## src/rtl/seg7_pkg.sv

```systemverilog
// Shared definitions for the 7-segment display blocks: scan FSM states and
// the active-high hex glyph table, bit order {g,f,e,d,c,b,a}.
package seg7_pkg;

   typedef enum logic [1:0] {
      ST_OFF   = 2'd0,
      ST_BLANK = 2'd1,
      ST_SHOW  = 2'd2
   } seg7_state_e;

   localparam logic [6:0] SEG7_BLANK = 7'h00;

   localparam logic [6:0] SEG7_FONT [16] = '{
      7'h3F, 7'h06, 7'h5B, 7'h4F,
      7'h66, 7'h6D, 7'h7D, 7'h07,
      7'h7F, 7'h6F, 7'h77, 7'h7C,
      7'h39, 7'h5E, 7'h79, 7'h71
   };

endpackage

```

## src/rtl/seg7_hex_enc.sv

```systemverilog
// Combinational hex-nibble to active-high segment encoder with a blank
// override; shared by the display blocks.
module seg7_hex_enc
   import seg7_pkg::*;
(
   input  logic [3:0] nibble,
   input  logic       blank,
   output logic [6:0] seg
);

   assign seg = blank ? SEG7_BLANK : SEG7_FONT[nibble];

endmodule

```

## src/rtl/seg7_mux_driver.sv

```systemverilog
// Time-multiplexed 7-segment scanner: snapshots a packed hex value, scans one
// digit per slot with a leading blank interval, optional leading-zero blanking.
module seg7_mux_driver
   import seg7_pkg::*;
#(
   parameter int N_DIGITS       = 4,
   parameter int CLK_DIV        = 50000,
   parameter int BLANK_CYCLES   = 500,
   parameter bit SEG_ACTIVE_LOW = 1'b1,
   parameter bit AN_ACTIVE_LOW  = 1'b1
) (
   input  logic                  clk,
   input  logic                  rst_n,
   input  logic [4*N_DIGITS-1:0] value_i,
   input  logic [N_DIGITS-1:0]   dp_i,
   input  logic                  load_i,
   input  logic                  en_i,
   input  logic                  lzs_i,
   output logic [6:0]            seg_o,
   output logic                  dp_o,
   output logic [N_DIGITS-1:0]   an_o
);

   localparam int CNT_W = (CLK_DIV > 1) ? $clog2(CLK_DIV) : 1;
   localparam int IDX_W = (N_DIGITS > 1) ? $clog2(N_DIGITS) : 1;

   localparam logic [CNT_W-1:0] BLANK_LAST = CNT_W'(BLANK_CYCLES - 1);
   localparam logic [CNT_W-1:0] SLOT_LAST  = CNT_W'(CLK_DIV - 1);
   localparam logic [IDX_W-1:0] IDX_LAST   = IDX_W'(N_DIGITS - 1);
   localparam seg7_state_e      SLOT_START = (BLANK_CYCLES == 0) ? ST_SHOW : ST_BLANK;

   logic [4*N_DIGITS-1:0] val_q;
   logic [N_DIGITS-1:0]   dp_q;

   seg7_state_e           state;
   seg7_state_e           state_d;
   logic [CNT_W-1:0]      cnt;
   logic [CNT_W-1:0]      cnt_d;
   logic [IDX_W-1:0]      idx;
   logic [IDX_W-1:0]      idx_d;
   logic                  enter_show;

   logic [3:0]            nibbles [N_DIGITS];
   logic [N_DIGITS-1:0]   zero_from;
   logic [3:0]            next_nib;
   logic                  next_dp;
   logic                  next_blank;

   logic [3:0]            cur_nib;
   logic                  cur_dp;
   logic                  cur_blank;
   logic [6:0]            glyph;

   logic [6:0]            seg_act;
   logic                  dp_act;
   logic [N_DIGITS-1:0]   an_act;

   always_ff @(posedge clk or negedge rst_n) begin
      if (!rst_n) begin
         val_q <= '0;
         dp_q  <= '0;
      end else if (load_i) begin
         val_q <= value_i;
         dp_q  <= dp_i;
      end
   end

   // The slot counter runs across the whole slot; blank covers its low counts.
   always_comb begin
      state_d = state;
      cnt_d   = cnt;
      idx_d   = idx;
      if (!en_i) begin
         state_d = ST_OFF;
         cnt_d   = '0;
         idx_d   = '0;
      end else begin
         case (state)
            ST_OFF: begin
               state_d = SLOT_START;
               cnt_d   = '0;
               idx_d   = '0;
            end
            ST_BLANK: begin
               if (cnt == BLANK_LAST) begin
                  state_d = ST_SHOW;
               end
               cnt_d = cnt + CNT_W'(1);
            end
            ST_SHOW: begin
               if (cnt == SLOT_LAST) begin
                  state_d = SLOT_START;
                  cnt_d   = '0;
                  idx_d   = (idx == IDX_LAST) ? '0 : idx + IDX_W'(1);
               end else begin
                  cnt_d = cnt + CNT_W'(1);
               end
            end
            default: begin
               state_d = ST_OFF;
               cnt_d   = '0;
               idx_d   = '0;
            end
         endcase
      end
   end

   assign enter_show = (state_d == ST_SHOW) && ((state != ST_SHOW) || (cnt == SLOT_LAST));

   always_ff @(posedge clk or negedge rst_n) begin
      if (!rst_n) begin
         state <= ST_OFF;
         cnt   <= '0;
         idx   <= '0;
      end else begin
         state <= state_d;
         cnt   <= cnt_d;
         idx   <= idx_d;
      end
   end

   // zero_from[k]: every nibble from digit k up to the leftmost digit is zero.
   for (genvar k = 0; k < N_DIGITS; k++) begin : g_digit
      assign nibbles[k]   = val_q[4*k +: 4];
      assign zero_from[k] = (val_q[4*N_DIGITS-1 : 4*k] == '0);
   end

   assign next_nib   = nibbles[idx_d];
   assign next_dp    = dp_q[idx_d];
   assign next_blank = lzs_i && (idx_d != '0) && zero_from[idx_d] && !next_dp;

   // Digit contents freeze at SHOW entry so a reload never tears a digit.
   always_ff @(posedge clk or negedge rst_n) begin
      if (!rst_n) begin
         cur_nib   <= '0;
         cur_dp    <= 1'b0;
         cur_blank <= 1'b0;
      end else if (enter_show) begin
         cur_nib   <= next_nib;
         cur_dp    <= next_dp;
         cur_blank <= next_blank;
      end
   end

   seg7_hex_enc u_enc (
      .nibble (cur_nib),
      .blank  (cur_blank),
      .seg    (glyph)
   );

   always_comb begin
      seg_act = SEG7_BLANK;
      dp_act  = 1'b0;
      an_act  = '0;
      if ((state == ST_SHOW) && en_i) begin
         seg_act = glyph;
         dp_act  = cur_dp;
         for (int k = 0; k < N_DIGITS; k++) begin
            an_act[k] = (idx == IDX_W'(k));
         end
      end
   end

   // Pin polarity is applied only here; everything upstream is active-high.
   always_ff @(posedge clk or negedge rst_n) begin
      if (!rst_n) begin
         seg_o <= {7{SEG_ACTIVE_LOW}};
         dp_o  <= SEG_ACTIVE_LOW;
         an_o  <= {N_DIGITS{AN_ACTIVE_LOW}};
      end else begin
         seg_o <= seg_act ^ {7{SEG_ACTIVE_LOW}};
         dp_o  <= dp_act ^ SEG_ACTIVE_LOW;
         an_o  <= an_act ^ {N_DIGITS{AN_ACTIVE_LOW}};
      end
   end

endmodule

```

## config.mk

```make
export PLATFORM = ihp-sg13g2
export DESIGN_NAME = seg7_mux_driver
export DESIGN_NICKNAME = d
export VERILOG_FILES = /design/src/rtl/seg7_pkg.sv /design/src/rtl/seg7_hex_enc.sv /design/src/rtl/seg7_mux_driver.sv
export SDC_FILE = /design/constraint.sdc
export NUM_CORES = 1
export LEC_CHECK = 0
export BUFFER_PORTS_ARGS = -buffer_cell sg13g2_buf_2
export CAP_MARGIN = 40
export CORE_ASPECT_RATIO = 1.4
export CORE_MARGIN = 20
export CORE_UTILIZATION = 60
export DETAILED_ROUTE_END_ITERATION = 6
export PLACE_DENSITY = 0.84
export SLEW_MARGIN = 20
export SYNTH_ARGS = -nofsm -noshare
export SYNTH_HDL_FRONTEND = slang
export SYNTH_HIERARCHICAL = 1
export SYNTH_SLANG_ARGS = --single-unit
```

## constraint.sdc

```tcl
create_clock -name clk -period 3.95 [get_ports clk]
set_input_delay 0.395 -clock clk [delete_from_list [all_inputs] [get_ports clk]]
set_output_delay 0.395 -clock clk [all_outputs]
set_load 0.005 [all_outputs]
```

==> results.toml, run 1 <==
[run_status]
status = "finished, violations left"
violations = "max-fanout violations"

[final_layout]
final_core_util = 0.7125
syn2layout_area_growth_pct = 13.18
n_antenna_cell = 0
finalNonFillerCells = 324
num-nets-final = 345
design_area_um2 = 5937
drive_gt1_frac = 0.2160

[timing]
hold_viol = 0
relSlewSlack = 0.8081
slew_violations = 0
max_freq_mhz = 627.3
finalSetupViolCount = 0
setup-tns-final_ns = 0
fin_crit_sh = 0.4036
fin_crit_ns = 1.594
holdWs_ns = 0.2522
fin_ws_ns = 2.356
fanout_violations = 1
worst_pin_slew_ns = 0.4811
finalClockSkew_ns = 0.004650
grt_setup_unrepaired = "false"

[run]
drv_cap = 0

[setup_path]
slowest_stage = "mux4_1"
cp.required_ns = 4.16
crit_arrival_ns = 1.80
cp_max_fo = 7
crit_start = "cnt[0]"
cp-end-kind = "flip-flop"
max_stage_delay_ns = 0.30
timing.rr.start = "cnt[0]"
start_kind = "flip-flop"
crit_path_cell_trace = "and4_1, and2_1, nand4_1, nand3_1, mux4_1, mux2_1"
crit_type = "reg2reg"

[synthesis]
synth-seq-area-share = 0.5417
yosys-top-cells-area = "dfrbpq_1 (54%), mux2_1 (8.6%), mux4_1 (3.6%), nor2_1 (3.3%), xor2_1 (2.5%)"
syn_inst = 259
synthFlopType = "dfrbpq_1"
synth_top_area_share = 0.5417
synth_commonest_cells = "dfrbpq_1 (58), mux2_1 (25), nor2_1 (24)"
synth_seq_cells = 58
syn_area_um2 = 5245
synth_most_common_cell = "dfrbpq_1"
avgSynthCellArea_um2 = 20.25
yosysTopAreaCell = "dfrbpq_1"
synth_fp_nets = 284
synth_cell_types = 38
yosys_warnings = 4

[pwr]
power.total_mw = 1.338
power.leakage_nw = 183.0
ir_drop_v = 0.001965
pwr-share-clk = 0.352
swShare = 0.1425
p_sw_mw = 0.1907
internal_power_mw = 1.147
p_seq_frac = 0.616
power.density_nw_per_um2 = 225.4
power.share.combinational = 0.032

[clock_tree]
cts_buffer_depth = 2
cts_resized = 0
clkLatencyLatePin_ns = 0.33
root_buffer = "buf_4"
postCtsSetupRepairBufs = 0
cts_buffers = 17
cts.sink_count = 58
cts_tree = "done"
ctsHoldBuffers = 0
path_clk_slew_ns = 0.03
htreeDepth = 4

[place]
place_hpwl_um = 5550
routabilityCongestion = 0.5400
place_area_um2 = 5512
port_buffers = 36
pre_cts_ws_ns = 2.282
placedCellCount = 301

[grt]
grt_max_degree = 17
grt.total_usage = 0.06183
grt_overflow = 0
grt_pass1_vias = 1909
antenna_found_initial = 0
grt_first_pass_wirelength_um = 11810

[floorplanning]
die_w_um = 119.0
fp.dieH_um = 150.6
die-area_um2 = 17930
initial_core_util = 0.6296
taps = 0
io_pins = 37
rows = 28
core_um2 = 8332

[route]
dr_total_vias = 1914
drc_errors = 0
via_per_inst = 5.907
postRouteAntennaNets = 0
firstDrtPassIters = 4
drt_iter0_drc = 82
detail_route.wl_per_cell_um = 22.52
drt-total-wl_um = 7297

[min_path]
hp-class = "in2reg"
min_from = "value_i[0]"
[layout by cell type (no fill, tap or decap), drive strengths merged]
master	synthesis	final
nor2b	7	7
nand3	11	11
and4	1	1
o21ai	10	10
and3	1	1
inv	19	25
nand2b	6	6
nor4	9	9
mux2	25	25
nand4	5	5
xor2	9	9
buf	11	70
xnor2	6	6
mux4	5	5
nor2	25	25
dfrbpq	58	58
nand3b	1	1
nor3	7	7
nand2	13	13
or2	3	3
a21oi	3	3
a221oi	5	5
and2	14	14
or4	2	2
a21o	3	3
[power by group through the flow]
stage                     Sequential (mW)  Combinational, mW  Clock (mW)
after floorplan                     0.827             0.0250           0
after global placement              0.831             0.0418           0
after detailed placement            0.831             0.0431           0
after CTS                           0.824             0.0437       0.480
after global routing                0.826             0.0471       0.506
final                               0.824             0.0433       0.471
[state kept, by name, indices dropped and copies added, names as in the netlist]
register / count
an_o: 4
cnt: 16
cur_blank: 1
cur_dp: 1
cur_nib: 4
dp_o: 1
dp_q: 4
idx: 2
seg_o: 7
state: 2
val_q: 16
[worst max-delay path, delay by kind of cell, from the launching register on]
family / cells / cell delay, ns
mux: 2 / 0.43
simple gates: 4 / 0.79
flops: 1 / 0.24
[layer usage]
| metal | vias up | wire length [µm] | track usage |
|---|---|---|---|
| Metal3 | 22 | 2973 | 0.08450 |
| Metal1 | 1075 | - | - |
| Metal4 | 4 | 94 | 0 |
| Metal5 | - | 7 | 0 |
| Metal2 | 813 | 4222 | 0.1759 |
[logic make-up (layout without fill, tap and decap cells)]
group	count (synthesis)	count (layout)	synth area share
AO/OA/AOI/OAI	21	21	0.04358
XOR/XNOR	15	15	0.04151
buffers and inverters	30	95	0.05500
flip-flops	58	58	0.5417
multiplexers	30	30	0.1228
AND/OR/NAND/NOR	105	105	0.1954
[layout make-up]
| type | instances | area, µm² |
|---|---|---|
| timing repair buffer | 53 | 450.0 |
| fill | 391 | 2395 |
| sequential | 58 | 2841 |
| clock inverter | 6 | 32.66 |
| clock buffer | 17 | 391.9 |
| multi-input combinational | 171 | 2116 |
| inverter | 19 | 105.2 |
[final timing paths]
path                         endpoint  slack [ns]  cells past startpoint
setup / recovery           cur_nib[3]        2.36                      6
min in group asynchronous      cnt[9]        0.26                      1
hold reg to reg                  dp_o        0.28                      1
hold / removal               val_q[0]        0.25                      2
setup reg to reg           cur_nib[3]        2.36                      6
max in group asynchronous    val_q[6]        2.99                      4
Power figures use the tool's default switching activity.
==> run 2, diff against run 1 <==
- ABC_AREA: not set -> 1
- CORE_UTILIZATION: 60 -> 58
- PLACE_DENSITY: 0.84 -> 0.82
- clock period: 3.95 -> 1.6 ns (I/O delays scaled with it)
==> results.toml, run 2 <==
[run_status]
status = "finished, violations left"
violations = "max-fanout violations"

[run]
drv_cap = 0

[pwr]
power.density_nw_per_um2 = 538.4
ir_drop_v = 0.01501
power.leakage_nw = 181.1

[floorplanning]
rows = 28
core_um2 = 8433
fp.dieH_um = 152.2
taps = 0
io_pins = 37
initial_core_util = 0.6183
die_w_um = 120.1
die-area_um2 = 18280

[timing]
relSlewSlack = 0.8961
finalSetupViolCount = 0
worst_pin_slew_ns = 0.2605
max_freq_mhz = 678.0
fin_crit_sh = 0.9218
setup-tns-final_ns = 0
fin_ws_ns = 0.1252
slew_violations = 0
grt_setup_unrepaired = "false"
finalClockSkew_ns = 0.002574
hold_viol = 0
fanout_violations = 1
fin_crit_ns = 1.475

[route]
detail_route.wl_per_cell_um = 19.61
drc_errors = 0
postRouteAntennaNets = 0
dr_total_vias = 2337
metal4_length_um = 311
drt-total-wl_um = 8198
firstDrtPassIters = 4
wl_metal2_um = 4590
dr_wl_metal3_um = 3295
via_per_inst = 5.591
dr.max_layer_used = "Metal4"
drt_iter0_drc = 85

[synthesis]
synth_commonest_cells = "dfrbpq_1 (58), inv_1 (56), nand2_1 (51)"
synthFlopType = "dfrbpq_1"
synth_most_common_cell = "dfrbpq_1"
yosysTopAreaCell = "dfrbpq_1"
synth_fp_nets = 361
yosys_warnings = 4
synth-seq-area-share = 0.5449
syn_area_um2 = 5215
synth_top_area_share = 0.5449
synth_seq_cells = 58
synth_cell_types = 23
yosys-top-cells-area = "dfrbpq_1 (54%), nand2_1 (7.1%), inv_1 (5.8%), mux2_1 (4.9%), nor2_1 (4.7%)"
syn_inst = 336
avgSynthCellArea_um2 = 15.52

[clock_tree]
root_buffer = "buf_4"
path_clk_slew_ns = 0.03
cts_buffers = 17
cts.sink_count = 58
htreeDepth = 4
cts_buffer_depth = 2
cts_tree = "done"
clkLatencyLatePin_ns = 0.33

[setup_path]
start_kind = "flip-flop"
crit_arrival_ns = 1.69
cp.required_ns = 1.81
cp_max_fo = 7
crit_type = "reg2reg"
cp-end-kind = "flip-flop"

[place]
port_buffers = 36
routabilityCongestion = 0.5027
place_area_um2 = 5605
place_hpwl_um = 6195
placedCellCount = 387
pre_cts_ws_ns = 0.05408

[final_layout]
n_antenna_cell = 0
mostFrequentLayoutCells = "inv_1 (61), dfrbpq_1 (58), nand2_1 (50)"
drive_gt1_frac = 0.1770
num-nets-final = 439
reg.largest.list = "cnt: 16 flops, val_q: 16 flops, seg_o: 7 flops"
finalNonFillerCells = 418
final_core_util = 0.7309
mostFrequentLayoutCell = "inv_1"
design_area_um2 = 6164
syn2layout_area_growth_pct = 18.20

[grt]
grt.total_usage = 0.06614
grt_first_pass_wirelength_um = 13140
grt_pass1_vias = 2272
grt_overflow = 0
grt_max_degree = 17
antenna_found_initial = 0

[min_path]
hp-class = "in2reg"
run 2: cell count changes after synthesis, sizes merged, moves of 8 or more:
| cell | previous run | this run |
|---|---|---|
| a21oi | 3 | 18 |
| and2 | 14 | 1 |
| inv | 19 | 57 |
| mux2 | 25 | 14 |
| nand2 | 13 | 62 |
| nand3 | 11 | 19 |
| nor2 | 25 | 34 |
| nor3 | 7 | 27 |
| xor2 | 9 | 0 |
run 2: worst paths after layout:
check | from | cells past startpoint | slack [ns] | end
max | cnt[9] | 11 | 0.13 | cur_blank
min | dp_i[0] | 2 | 0.02 | dp_q[0]
max reg2reg | cnt[9] | 11 | 0.13 | cur_blank
min reg2reg | cur_dp | 2 | 0.28 | dp_o
max in group asynchronous | rst_n | 3 | 1.05 | seg_o[2]
min in group asynchronous | rst_n | 1 | 0.07 | val_q[13]
run 2: logic make-up after synthesis:
family	Yosys count	share of synthesized area
simple gates	167	0.2679
xor+xnor	1	0.002784
flops	58	0.5449
compound gates	30	0.05428
buf+inv	66	0.08142
mux	14	0.04871
run 2: repair_timing:
action	4_1_cts	5_1_grt
endpoints found under the hold margin	4	2
gates resized for setup	0	6
endpoints found under the setup margin	0	8
hold buffers	4	2
setup buffers	0	2
run 2: where the power goes:
group | switching [mW] | internal, mW
Clock | 0.406 | 0.762
Combinational | 0.0611 | 0.0644
Sequential | 0.0216 | 2.00
Total | 0.488 | 2.83
run 2: stage by stage:
step / hold WS [ns] / power (mW)
finish: 0.02040 / 3.319
global route: 0.0009774 / 3.416
CTS: 0.005068 / 3.341
detailed placement: 0.2727 / 2.158
global placement: 0.2706 / 2.152
floorplan: 0.2431 / 2.095
run 2: final cells by class:
class,count,area (µm²)
inverters,57,313.9
multi-input cells,212,1967
repair buffers,68,616.9
flip-flops and latches,58,2841
clock buffers,17,391.9
fillers,375,2270
clock inverters,6,32.66
run 2: worst max-delay path, stage by stage (launching register included):
cell and delay (ns):
dfrbpq_1 0.20, nand2_1 0.09, inv_1 0.04, nand2_1 0.05, nor2_1 0.06, nand3_1 0.17, o21ai_1 0.19, buf_1 0.18
nand4_1 0.18, a21oi_2 0.11, nand2_2 0.05, nand2_2 0.03
run 2: layer usage:
layer / vias to the layer above / GRT usage
Metal1: 1281 / -
Metal2: 998 / 0.1739
Metal3: 58 / 0.09857
Metal4: 0 / 0
Metal5: - / 0
